`config.mk`:
```
export PLATFORM = asap7
export DESIGN_NAME = sync_debounce_bank
export DESIGN_NICKNAME = d
export VERILOG_FILES = /design/src/rtl/sync_debounce_bank_pkg.sv /design/src/rtl/sync_debounce_channel.sv /design/src/rtl/sync_debounce_bank.sv
export SDC_FILE = /design/constraint.sdc
export NUM_CORES = 1
export LEC_CHECK = 0
export ABC_AREA = 1
export BUFFER_PORTS_ARGS = -buffer_cell BUFx3_ASAP7_75t_R
export CORE_MARGIN = 2
export CORE_UTILIZATION = 40
export CORNER = WC
export CTS_BUF_LIST = BUFx16f_ASAP7_75t_R
export DETAILED_ROUTE_END_ITERATION = 8
export PLACE_DENSITY = 0.64
export SYNTH_ARGS = -nofsm -noshare
export SYNTH_HDL_FRONTEND = slang
export SYNTH_SLANG_ARGS = --single-unit
export TNS_END_PERCENT = 10
```
`constraint.sdc`:
```
# times in ps, capacitances in fF
create_clock -name clk_i -period 330 [get_ports clk_i]
set_clock_uncertainty 15 [all_clocks]
set_input_delay 66 -clock clk_i [delete_from_list [all_inputs] [get_ports clk_i]]
set_output_delay 66 -clock clk_i [all_outputs]
set_load 0.5 [all_outputs]
```
`src/rtl/sync_debounce_bank_pkg.sv`:
```
// Shared defaults and helpers for the synchronizing debounce bank.
// Latency: n/a (package only).
// Backpressure: n/a (package only).
package sync_debounce_bank_pkg;

    localparam int DEF_CHANNELS        = 6;
    localparam int DEF_SYNC_STAGES     = 2;
    localparam int DEF_DEBOUNCE_CYCLES = 4;

    // Width of a counter that must hold values 0..cycles.
    function automatic int cnt_width(input int cycles);
        return $clog2(cycles + 1);
    endfunction

endpackage

```
`src/rtl/sync_debounce_channel.sv`:
```
// One channel: SYNC_STAGES-deep synchronizer, optional stability counter, edge pulses.
// Latency: a held input change shows on level_o SYNC_STAGES+DEBOUNCE_CYCLES edges after it is first sampled.
// Backpressure: none; en_i=0 freezes level_o, holds the counter at 0 and suppresses pulses.
// Ports: clk_i, reset_i (sync, active-high), in_i (async pin), en_i (filter enable),
//        level_o (debounced level), rise_o / fall_o (one-cycle edge pulses).
// Macro SYNC_DEBOUNCE_BANK_DEBOUNCE_EN enables the counter; otherwise level_o follows s one cycle later.
module sync_debounce_channel
    import sync_debounce_bank_pkg::*;
#(
    parameter int   SYNC_STAGES     = DEF_SYNC_STAGES,
`ifdef SYNC_DEBOUNCE_BANK_DEBOUNCE_EN
    parameter int   DEBOUNCE_CYCLES = DEF_DEBOUNCE_CYCLES,
`endif
    parameter logic RESET_BIT       = 1'b0
) (
    input  logic clk_i,
    input  logic reset_i,
    input  logic in_i,
    input  logic en_i,
    output logic level_o,
    output logic rise_o,
    output logic fall_o
);

    logic [SYNC_STAGES-1:0] sync_q, sync_d;
    logic                   level_q, level_d;
    logic                   rise_q, rise_d;
    logic                   fall_q, fall_d;
    logic                   s;

    assign sync_d = {sync_q[SYNC_STAGES-2:0], in_i};
    assign s      = sync_q[SYNC_STAGES-1];

`ifdef SYNC_DEBOUNCE_BANK_DEBOUNCE_EN
    localparam int            CW   = cnt_width(DEBOUNCE_CYCLES);
    localparam logic [CW-1:0] TERM = CW'(DEBOUNCE_CYCLES - 1);

    logic [CW-1:0] cnt_q, cnt_d;

    // The counter only ever runs while s disagrees with level_q; any agreement
    // (or a disabled channel) clears it, so a glitch shorter than the terminal
    // count never reaches level_q.
    always_comb begin
        cnt_d   = '0;
        level_d = level_q;
        rise_d  = 1'b0;
        fall_d  = 1'b0;
        if (en_i && (s != level_q)) begin
            if (cnt_q == TERM) begin
                level_d = s;
                rise_d  = s;
                fall_d  = ~s;
            end else begin
                cnt_d = cnt_q + 1'b1;
            end
        end
    end

    always_ff @(posedge clk_i) begin
        if (reset_i) begin
            cnt_q <= '0;
        end else begin
            cnt_q <= cnt_d;
        end
    end
`else
    always_comb begin
        level_d = level_q;
        rise_d  = 1'b0;
        fall_d  = 1'b0;
        if (en_i && (s != level_q)) begin
            level_d = s;
            rise_d  = s;
            fall_d  = ~s;
        end
    end
`endif

    always_ff @(posedge clk_i) begin
        if (reset_i) begin
            sync_q  <= {SYNC_STAGES{RESET_BIT}};
            level_q <= RESET_BIT;
            rise_q  <= 1'b0;
            fall_q  <= 1'b0;
        end else begin
            sync_q  <= sync_d;
            level_q <= level_d;
            rise_q  <= rise_d;
            fall_q  <= fall_d;
        end
    end

    assign level_o = level_q;
    assign rise_o  = rise_q;
    assign fall_o  = fall_q;

endmodule

```
`src/rtl/sync_debounce_bank.sv`:
```
// Bank of CHANNELS independent synchronize-and-debounce channels with edge pulses.
// Latency: SYNC_STAGES+DEBOUNCE_CYCLES edges from first sample to level_o (SYNC_STAGES+1 without debounce).
// Backpressure: none; en_i[k]=0 freezes channel k's level and suppresses its pulses.
// Ports: clk_i, reset_i (sync, active-high), in_i[CHANNELS] (async pins), en_i[CHANNELS],
//        level_o / rise_o / fall_o [CHANNELS] (all registered).
// Macro SYNC_DEBOUNCE_BANK_DEBOUNCE_EN enables the per-channel stability counters.
module sync_debounce_bank
    import sync_debounce_bank_pkg::*;
#(
    parameter int                  CHANNELS        = DEF_CHANNELS,
    parameter int                  SYNC_STAGES     = DEF_SYNC_STAGES,
    parameter int                  DEBOUNCE_CYCLES = DEF_DEBOUNCE_CYCLES,
    parameter logic [CHANNELS-1:0] RESET_LEVEL     = '0
) (
    input  logic                clk_i,
    input  logic                reset_i,
    input  logic [CHANNELS-1:0] in_i,
    input  logic [CHANNELS-1:0] en_i,
    output logic [CHANNELS-1:0] level_o,
    output logic [CHANNELS-1:0] rise_o,
    output logic [CHANNELS-1:0] fall_o
);

    for (genvar k = 0; k < CHANNELS; k++) begin : g_ch
        sync_debounce_channel #(
            .SYNC_STAGES     (SYNC_STAGES),
`ifdef SYNC_DEBOUNCE_BANK_DEBOUNCE_EN
            .DEBOUNCE_CYCLES (DEBOUNCE_CYCLES),
`endif
            .RESET_BIT       (RESET_LEVEL[k])
        ) u_ch (
            .clk_i   (clk_i),
            .reset_i (reset_i),
            .in_i    (in_i[k]),
            .en_i    (en_i[k]),
            .level_o (level_o[k]),
            .rise_o  (rise_o[k]),
            .fall_o  (fall_o[k])
        );
    end

endmodule
```
; ---- After elaboration in Yosys (flattened, before gate mapping)
; Cells that the tools add are included.
[totals]
ff_bits = 30
in_bits = 14
elab_cells = 54
[op_classes]
n_eq_ne = 6
n_bitwise = 12
reduce_logical = 12
[op_table]
columns = cell, count
row1 = 1-bit NOT, 12
row2 = 2-bit OR reduction, 6
row3 = 1-bit logical AND, 6
row4 = 1-bit inequality test, 6

; ---- Logic depth before layout (Yosys ltp)
; Gate-level depths: netlist of run 1.
[depth]
depth_word = 4
depth_mapped = 4
ltp_nobuf = 3

; ---- Hierarchy
; Synthesis of run 1 repeated with hierarchy kept, for this count alone.
[hier_totals]
cells_unflattened = 108
area_unflattened_um2 = 15.396
[by_module_without_submodules]
columns = mod, instances, cells_per_inst, area_each_um2, seq_area_each_um2
row1 = sync_debounce_channel, 6, 18, 2.566, 1.458

; ---- Worst setup path after synthesis of run 1
; No wires, ideal clock.
[synth_path]
path_kind = reg2out
startpoint = register g_ch[4].u_ch.level_q
endpoint = output level_o[4]
t_arrival_ps = 148.5
required_time_ps = 249.0
slack_ps = 100.5
stages_incl_launch_ff = 3
cell_sequence = DFFHQNx1 > INVx1 > BUFx2
[synth_lines]
columns = item, line_no
row1 = "start, declared", sync_debounce_channel.sv:26  ; logic level_q, level_d;
row2 = "start signal, assigned", sync_debounce_channel.sv:87  ; level_q <= level_d;
row3 = "end, declared", sync_debounce_bank.sv:19  ; output logic [CHANNELS-1:0] level_o,
; No word-level cell between the ends.

; ---- Final worst setup path of run 1
[layout_path]
startpoint = register g_ch[0].u_ch.level_q
endpoint = output level_o[0]
[layout_lines]
columns = item, line_no
row1 = "start, declared", sync_debounce_channel.sv:26
row2 = "start signal, assigned", sync_debounce_channel.sv:87
; No word-level cell between the ends.

==> results.sh, run 1 <==
export IMPL_status="complete, no violations"
export IMPL_r2r_start="g_ch[1].u_ch.level_o"
export IMPL_hpwlAfterDp_microns=194
export IMPL_clk_pin_slew_worst_paths_ps=13
export IMPL_via_per_inst=4.71
export IMPL_layout_drive_gt1_share=0.348
export IMPL_placement_io_buffers=31
export IMPL_dpl_cell_area_sq_um=19.0
export IMPL_postRouteAntennaNets=0
export IMPL_finalHoldViolCount=0
export IMPL_hold_buffers=0
export IMPL_worstHoldStart="in_i[1]"
export IMPL_yosysTopAreaCell="DFFHQNx1"
export IMPL_timing_critical_path_cells="INVx1, BUFx3"
export IMPL_startpoint="g_ch[0].u_ch.level_o"
export IMPL_holdCritPathClass="in -> reg"
export IMPL_rows=23
export IMPL_synth_nets=138
export IMPL_postCtsSetupBuffers=0
export IMPL_ys_warn_count=1
export IMPL_synthFlopType="DFFHQNx1"
export IMPL_slowest_stage="DFFHQNx1"
export IMPL_yosysMostFrequentCell="DFFHQNx1"
export IMPL_syn_area_per_cell_sq_um=0.135
export IMPL_path_buf_inv=2
export IMPL_netlist_area_sq_um=16.7
export IMPL_fin_tns_setup_ps=0
export IMPL_vias=880
export IMPL_drt_total_wl_microns=235
export IMPL_core_area_sq_um=39.6
export IMPL_relSlewSlack=0.706
export IMPL_tightest_slew_ps=94.0
export IMPL_end_kind="primary output"
export IMPL_initial_core_util=0.423
export IMPL_cts_tree="done"
export IMPL_ctsResizeCount=0
export IMPL_grt_setup_unrepaired="no"
export IMPL_syn_inst=124
export IMPL_vdd_ir_drop_worst_mv=4.80
export IMPL_cp_start_kind="register"
export IMPL_antenna_cells=0
export IMPL_gp_congestion=0.481
export IMPL_grt_total_usage=0.0278
export IMPL_crit_arrival_ps=215
export IMPL_area_growth_pct=23.5
export IMPL_max_stage_delay_ps=98
export IMPL_maxSlewViolCount=0
export IMPL_post_route_period_util=0.896
export IMPL_clkSinkCount=30
export IMPL_drt_pass1_iter_count=2
export IMPL_wl_per_cell_microns=1.26
export IMPL_min_period_ps=296
export IMPL_setup_viol=0
export IMPL_die_x_microns=10.5
export IMPL_yosysSeqAreaShare=0.523
export IMPL_synth_async_reset_ratio=0
export IMPL_cts_root_buf="BUFx16f"
export IMPL_dieArea_sq_um=110
export IMPL_ys_top_cells_by_count="DFFHQNx1 (30), INVx1 (28), BUFx2 (18), AOI21x1 (12), AND4x1 (8)"
export IMPL_grt_start_max_net_pins=19
export IMPL_grt_pass1_vias=877
export IMPL_critPathTopFamily="flip-flops"
export IMPL_clockBufferDepth=2
export IMPL_fmax_mhz=3380
export IMPL_insertion_delay_ps=53
export IMPL_grt_ovfl_total=0
export IMPL_synth_top_area_frac=0.523
export IMPL_stdcell_area_sq_um=20.7
export IMPL_dpl_cell_count=180
export IMPL_ys_ff_latch=30
export IMPL_htreeDepth=2
export IMPL_nets=155
export IMPL_cts_made_buffers=5
export IMPL_cp_max_fo=4
export IMPL_drc_errors=0
export IMPL_drt_iter0_drc=8
export IMPL_synth_cell_types=14
export IMPL_required_ps=249
export IMPL_synth_area_leaders="DFFHQNx1 (52%), AOI21x1 (8.4%), BUFx2 (7.8%)"
export IMPL_critical_path_class="reg -> out"
export IMPL_boundaryPins=32
export IMPL_maxCapViolations=0
export IMPL_grt_pass1_wl_microns=378
export IMPL_die_y_microns=10.5
export IMPL_final_cell_count_no_fill=187
export IMPL_hold_worst_slack_ps=28.4
export IMPL_leakagePower_nw=279
export IMPL_power_density_mw_per_mm2=10500
cells in the final DEF, fill, tap and decap left out:
cell type / count
INVx1: 30
AND2x2: 6
AND4x2: 4
AND4x1: 8
DFFHQNx1: 30
BUFx3: 31
INVx2: 2
INVx8: 1
BUFx16f: 5
AOI21x1: 12
NOR2x1: 6
NAND3x1: 6
path summary, 6_finish.rpt:
path | endpoint | slack (ps) | depth (start not counted)
setup / recovery | level_o[0] | 34 | 2
hold / removal | g_ch[1].u_ch.sync_q[0] | 28 | 2
setup reg to reg | g_ch[1].u_ch.fall_o | 113 | 2
hold reg to reg | g_ch[0].u_ch.sync_q[1] | 51 | 1
stage by stage:
step | total power, mW | setup slack, ps | utilization
6_report | 0.217 | 34.3 | 0.522
5_1_grt | 0.222 | 25.3 | 0.522
4_1_cts | 0.218 | 31.9 | 0.522
3_5_place_dp | 0.103 | 76.1 | 0.480
3_3_place_gp | 0.103 | 77.5 | 0.480
2_1_floorplan | 0.0993 | 101 | -
sequential cells by signal (all words and copies together) (netlist names):
signal,count
g_ch.u_ch.rise_o,6
g_ch.u_ch.fall_o,6
g_ch.u_ch.level_o,6
g_ch.u_ch.sync_q,12
worst reg2reg max path, stage delays in order (launching register included):
cell	delay [ps]
DFFHQNx1	98
INVx1	32
AND4x2	53
power breakdown:
group,internal (mW),switching [mW]
registers,0.0883,0.00176
clock network,0.0822,0.0336
logic,0.00552,0.00526
total,0.176,0.0407
final cells by class:
class | count | area (sq um)
fill | 210 | 18.9
timing repair buffer | 31 | 2.71
sequential | 30 | 8.75
tap | 46 | 1.34
multi-input combinational | 42 | 4.69
inverter | 31 | 1.49
clock buffer | 5 | 1.60
clock inverter | 2 | 0.0875
layer usage:
metal,global-route usage,part of all wire,wire (microns)
M6,0,0,0
M5,0.0146,0.055,13
M7,0,0,0
M4,0.0233,0.10,24
M3,0.0494,0.43,102
M2,0.0511,0.40,93
kinds of logic after synthesis:
logic type / synth area share
AO/OA/AOI/OAI: 0.0836
buffers and inverters: 0.197
AND/OR/NAND/NOR: 0.197
flip-flops: 0.523
Note: power is estimated with default switching activity, not from simulation.
==> run 2, diff against run 1 <==
--- a/config.mk
+++ b/config.mk
@@ -7,7 +7,6 @@
 export LEC_CHECK = 0
 export ABC_AREA = 1
 export BUFFER_PORTS_ARGS = -buffer_cell BUFx3_ASAP7_75t_R
-export CORE_MARGIN = 2
 export CORE_UTILIZATION = 40
 export CORNER = WC
 export CTS_BUF_LIST = BUFx16f_ASAP7_75t_R
==> run 2 against run 1 <==
  * Maximum frequency rose by 0.10%
  * Critical path type unchanged
  * Core utilization fell by 0.22 points
  * Final cell count rose by 0.53%
==> results.sh, run 2 (synthesized netlist as in run 1, its figures left out) <==
export IMPL_status="complete, no violations"
export IMPL_finalHoldViolCount=0
export IMPL_rows=23
export IMPL_drc_errors=0
export IMPL_hpwlAfterDp_microns=170
export IMPL_reg2regPathDepth=2
export IMPL_clkSinkCount=30
export IMPL_pre_cts_ws_ps=76.4
export IMPL_critical_path_class="reg -> out"
export IMPL_leakagePower_nw=280
export IMPL_wl_per_cell_microns=1.11
export IMPL_worst_slack_ps=34.6
export IMPL_grt_start_max_net_pins=19
export IMPL_maxSlewViolCount=0
export IMPL_power_frac_clock=0.541
export IMPL_grt_pass1_vias=946
export IMPL_relSlewSlack=0.699
export IMPL_layout_common_cells="BUFx3 (31), DFFHQNx1 (30), INVx1 (28)"
export IMPL_layout_commonest_cell="BUFx3"
export IMPL_m2_length_microns=60
export IMPL_grt_ovfl_total=0
export IMPL_required_ps=249
export IMPL_startpoint="g_ch[5].u_ch.level_o"
export IMPL_gp_congestion=0.471
export IMPL_power_internal_mw=0.177
export IMPL_vias=888
export IMPL_dpl_cell_count=180
export IMPL_fmax_mhz=3390
export IMPL_postCtsSetupBuffers=0
export IMPL_via_per_inst=4.72
export IMPL_grt_setup_unrepaired="no"
export IMPL_dieArea_sq_um=71.7
export IMPL_die_y_microns=8.47
export IMPL_r2r_start="g_ch[0].u_ch.level_o"
export IMPL_pwr_share_seq=0.409
export IMPL_holdCritPathClass="in -> reg"
export IMPL_dr_wl_m4_microns=23
export IMPL_grt_total_usage=0.0406
export IMPL_drt_iter0_drc=14
export IMPL_vdd_ir_drop_worst_mv=3.66
export IMPL_htreeDepth=2
export IMPL_p_sw_mw=0.0428
export IMPL_clockBufferDepth=2
export IMPL_cts_made_buffers=5
export IMPL_hold_buffers=0
export IMPL_power_density_mw_per_mm2=10600
export IMPL_ctsResizeCount=0
export IMPL_final_cell_count_no_fill=188
export IMPL_layout_drive_gt1_share=0.366
export IMPL_end_kind="primary output"
export IMPL_largest_reg_flops=12
export IMPL_insertion_delay_ps=54
export IMPL_swShare=0.195
export IMPL_post_route_period_util=0.895
export IMPL_cp_max_fo=4
export IMPL_drt_total_wl_microns=208
export IMPL_dpl_cell_area_sq_um=19.0
export IMPL_setup_viol=0
export IMPL_placement_io_buffers=31
export IMPL_crit_arrival_ps=214
export IMPL_drt_pass1_iter_count=2
export IMPL_tightest_slew_ps=96.2
export IMPL_combPwrFrac=0.050
export IMPL_cts_tree="done"
export IMPL_antenna_cells=0
export IMPL_nets=155
export IMPL_top_register="g_ch.u_ch.sync_q"
export IMPL_wl_m3_microns=100
export IMPL_stdcell_area_sq_um=20.8
export IMPL_fillers=195
export IMPL_grt_pass1_wl_microns=338
export IMPL_postRouteAntennaNets=0
export IMPL_cp_start_kind="register"
export IMPL_fin_tns_setup_ps=0
export IMPL_worstHoldStart="in_i[5]"
export IMPL_die_x_microns=8.47
export IMPL_area_growth_pct=24.0
export IMPL_boundaryPins=32
export IMPL_core_area_sq_um=39.9
export IMPL_hold_depth=2
export IMPL_maxCapViolations=0
export IMPL_cts_root_buf="BUFx16f"
export IMPL_initial_core_util=0.419
export IMPL_clk_pin_slew_worst_paths_ps=13
export IMPL_min_period_ps=295
## run 2: routing by layer
metal | vias up | GRT usage | share of wire
M1 | 395 | - | -
M2 | 429 | 0.0533 | 0.29
M3 | 41 | 0.0820 | 0.48
M4 | 23 | 0.0378 | 0.11
M5 | 0 | 0.0296 | 0.11
M6 | 0 | 0 | 0
M7 | - | 0 | 0
## run 2: final cells by class
cell class | count | area (sq um) | area share
Multi-Input combinational cell | 42 | 4.69 | 0.226
Clock inverter | 3 | 0.175 | 0.00843
Sequential cell | 30 | 8.75 | 0.421
Timing Repair Buffer | 31 | 2.71 | 0.131
Clock buffer | 5 | 1.60 | 0.0772
Tap cell | 46 | 1.34 | 0.0646
Inverter | 31 | 1.49 | 0.0716
## run 2: path summary, 6_finish.rpt
| check | end | slack, ps |
|---|---|---|
| max | level_o[5] | 35 |
| min | g_ch[5].u_ch.sync_q[0] | 28 |
| max reg2reg | g_ch[0].u_ch.fall_o | 115 |
| min reg2reg | g_ch[0].u_ch.sync_q[1] | 54 |
## run 2: through the flow
step | power (mW) | hold WS [ps] | util
CTS | 0.222 | 27.6 | 0.520
global route | 0.225 | 26.4 | 0.520
global placement | 0.103 | 52.4 | 0.476
finish | 0.220 | 27.9 | 0.520
floorplan | 0.0993 | 51.7 | -
detailed placement | 0.103 | 54.5 | 0.476
## run 2: power groups by stage
| stage | clock, mW | combinational [mW] | sequential [mW] |
|---|---|---|---|
| 6_report | 0.119 | 0.0110 | 0.0901 |
| 5_1_grt | 0.123 | 0.0115 | 0.0902 |
| 4_1_cts | 0.120 | 0.0112 | 0.0901 |
| 3_5_place_dp | 0 | 0.0111 | 0.0919 |
| 3_3_place_gp | 0 | 0.0110 | 0.0918 |
| 2_1_floorplan | 0 | 0.00762 | 0.0917 |
## run 2: critical path, cell delays in order, from the launching register on
cell and delay [ps]:
DFFHQNx1 98, INVx1 31, BUFx3 31
==> run 3, diff against run 2 <==
--- a/config.mk
+++ b/config.mk
@@ -7,11 +7,12 @@
 export LEC_CHECK = 0
 export ABC_AREA = 1
 export BUFFER_PORTS_ARGS = -buffer_cell BUFx3_ASAP7_75t_R
-export CORE_UTILIZATION = 40
+export CAP_MARGIN = 10
+export CORE_UTILIZATION = 45
 export CORNER = WC
 export CTS_BUF_LIST = BUFx16f_ASAP7_75t_R
 export DETAILED_ROUTE_END_ITERATION = 8
-export PLACE_DENSITY = 0.64
+export PLACE_DENSITY = 0.7
 export SYNTH_ARGS = -nofsm -noshare
 export SYNTH_HDL_FRONTEND = slang
 export SYNTH_SLANG_ARGS = --single-unit
==> run 3 against run 2 <==
  * First-iteration DRC count is 50% lower
  * Hold slack better by 1.1 ps
  * Combinational power hardly changed
  * Critical endpoint unchanged
==> results.sh, run 3 (synthesized netlist as in run 1, its figures left out) <==
export IMPL_vias=898
export IMPL_power_density_mw_per_mm2=10500
export IMPL_final_cell_count_no_fill=185
export IMPL_worstHoldStart="in_i[0]"
export IMPL_combPwrFrac=0.051
export IMPL_die_y_microns=8.10
export IMPL_grt_setup_unrepaired="no"
export IMPL_dpl_cell_count=178
export IMPL_top_layer_used="M5"
export IMPL_hold_buffers=0
export IMPL_antenna_cells=0
export IMPL_leakagePower_nw=279
export IMPL_finalHoldViolCount=0
export IMPL_reg2regPathDepth=2
export IMPL_power_frac_clock=0.534
export IMPL_initial_core_util=0.466
export IMPL_fmax_mhz=3390
export IMPL_boundaryPins=32
export IMPL_critical_path_class="reg -> out"
export IMPL_crit_arrival_ps=214
export IMPL_dr_wl_m4_microns=19
export IMPL_grt_pass1_wl_microns=349
export IMPL_wl_per_cell_microns=1.10
export IMPL_placement_io_buffers=31
export IMPL_drc_errors=0
export IMPL_rrSetupSlack_ps=117
export IMPL_tightest_slew_ps=97.6
export IMPL_clkSinkCount=30
export IMPL_wl_m3_microns=94
export IMPL_gp_congestion=0.468
export IMPL_cp_start_kind="register"
export IMPL_r2r_start="g_ch[0].u_ch.level_o"
export IMPL_m2_length_microns=76
export IMPL_post_route_period_util=0.893
export IMPL_pwr_share_seq=0.415
export IMPL_drt_iter0_drc=7
export IMPL_grt_total_usage=0.0438
export IMPL_via_per_inst=4.85
export IMPL_maxCapViolations=0
export IMPL_layout_commonest_cell="BUFx3"
export IMPL_holdCritPathClass="in -> reg"
export IMPL_clockBufferDepth=2
export IMPL_core_area_sq_um=35.9
export IMPL_hold_end="g_ch[0].u_ch.sync_q[0]"
export IMPL_hold_worst_slack_ps=29.1
export IMPL_fin_tns_setup_ps=0
export IMPL_fillers=185
export IMPL_relSlewSlack=0.695
export IMPL_rows=22
export IMPL_hold_depth=2
export IMPL_p_sw_mw=0.0408
export IMPL_cts_tree="done"
export IMPL_grt_start_max_net_pins=19
export IMPL_multi_input_comb_area_sq_um=4.69
export IMPL_clk_pin_slew_worst_paths_ps=13
export IMPL_drt_pass1_iter_count=2
export IMPL_cts_root_buf="BUFx16f"
export IMPL_cts_made_buffers=5
export IMPL_ctsResizeCount=0
export IMPL_layout_drive_gt1_share=0.348
export IMPL_min_period_ps=295
export IMPL_postCtsSetupBuffers=0
export IMPL_nets=155
export IMPL_dieArea_sq_um=65.6
export IMPL_maxSlewViolCount=0
export IMPL_insertion_delay_ps=53
export IMPL_vdd_ir_drop_worst_mv=4.08
export IMPL_setup_viol=0
export IMPL_swShare=0.188
export IMPL_top_register="g_ch.u_ch.sync_q"
export IMPL_ff_latch_area_sq_um=8.75
export IMPL_end_kind="primary output"
export IMPL_htreeDepth=2
export IMPL_power_internal_mw=0.176
export IMPL_largest_reg_flops=12
export IMPL_worstReg2RegEnd="g_ch[0].u_ch.fall_o"
export IMPL_grt_ovfl_total=0
export IMPL_cp_max_fo=4
export IMPL_required_ps=249
export IMPL_area_growth_pct=23.2
export IMPL_die_x_microns=8.10
export IMPL_postRouteAntennaNets=0
export IMPL_layout_common_cells="BUFx3 (31), INVx1 (30), DFFHQNx1 (30)"
export IMPL_grt_pass1_vias=893
export IMPL_hpwlAfterDp_microns=157
export IMPL_status="complete, no violations"
export IMPL_drt_total_wl_microns=204
## run 3: cell count changes in the layout (fill, tap and decap cells not counted)
| cell | delta |
|---|---|
| INVx1 | +2 |
| INVx2 | -3 |
## run 3: worst max-delay path by stage
stage | start | to | slack (ps)
finish | g_ch[5].u_ch.level_o | level_o[5] | 35
global route | g_ch[5].u_ch.level_o | level_o[5] | 30
CTS | g_ch[5].u_ch.level_o | level_o[5] | 34
detailed placement | reset_i | g_ch[0].u_ch.rise_o | 77
global placement | reset_i | g_ch[0].u_ch.fall_o | 78
floorplan | g_ch[4].u_ch.level_o | level_o[4] | 101
## run 3: cell type report
cell class                      count  area share
Sequential cell                    30       0.424
Clock buffer                        5      0.0778
Clock inverter                      2     0.00424
Multi-Input combinational cell     42       0.228
Timing Repair Buffer               31       0.132
Tap cell                           44      0.0622
Inverter                           31      0.0721
## run 3: metrics by stage
stage	utilization	instance area, sq um	power, mW	worst slack, ps
2_1_floorplan	-	16.7	0.0993	101
4_1_cts	0.574	20.6	0.219	34.4
3_3_place_gp	0.527	18.9	0.103	78.1
3_5_place_dp	0.527	18.9	0.103	77.0
6_report	0.574	20.6	0.217	35.2
5_1_grt	0.574	20.6	0.222	29.5
## run 3: routing by layer
metal / vias up / track usage
M1: 394 / -
M2: 439 / 0.0787
M3: 43 / 0.0825
M4: 22 / 0.0250
M5: 0 / 0.0321
M6: 0 / 0
M7: - / 0
## run 3: power by group through the flow
stage,Sequential [mW],Clock (mW),Combinational [mW]
floorplan,0.0917,0,0.00762
global placement,0.0918,0,0.0109
detailed placement,0.0919,0,0.0110
CTS,0.0901,0.117,0.0111
global route,0.0902,0.120,0.0116
finish,0.0901,0.116,0.0110
## run 3: worst max-delay path: stages (launching register included)
cell,delay (ps)
DFFHQNx1,99
INVx1,31
BUFx3,30
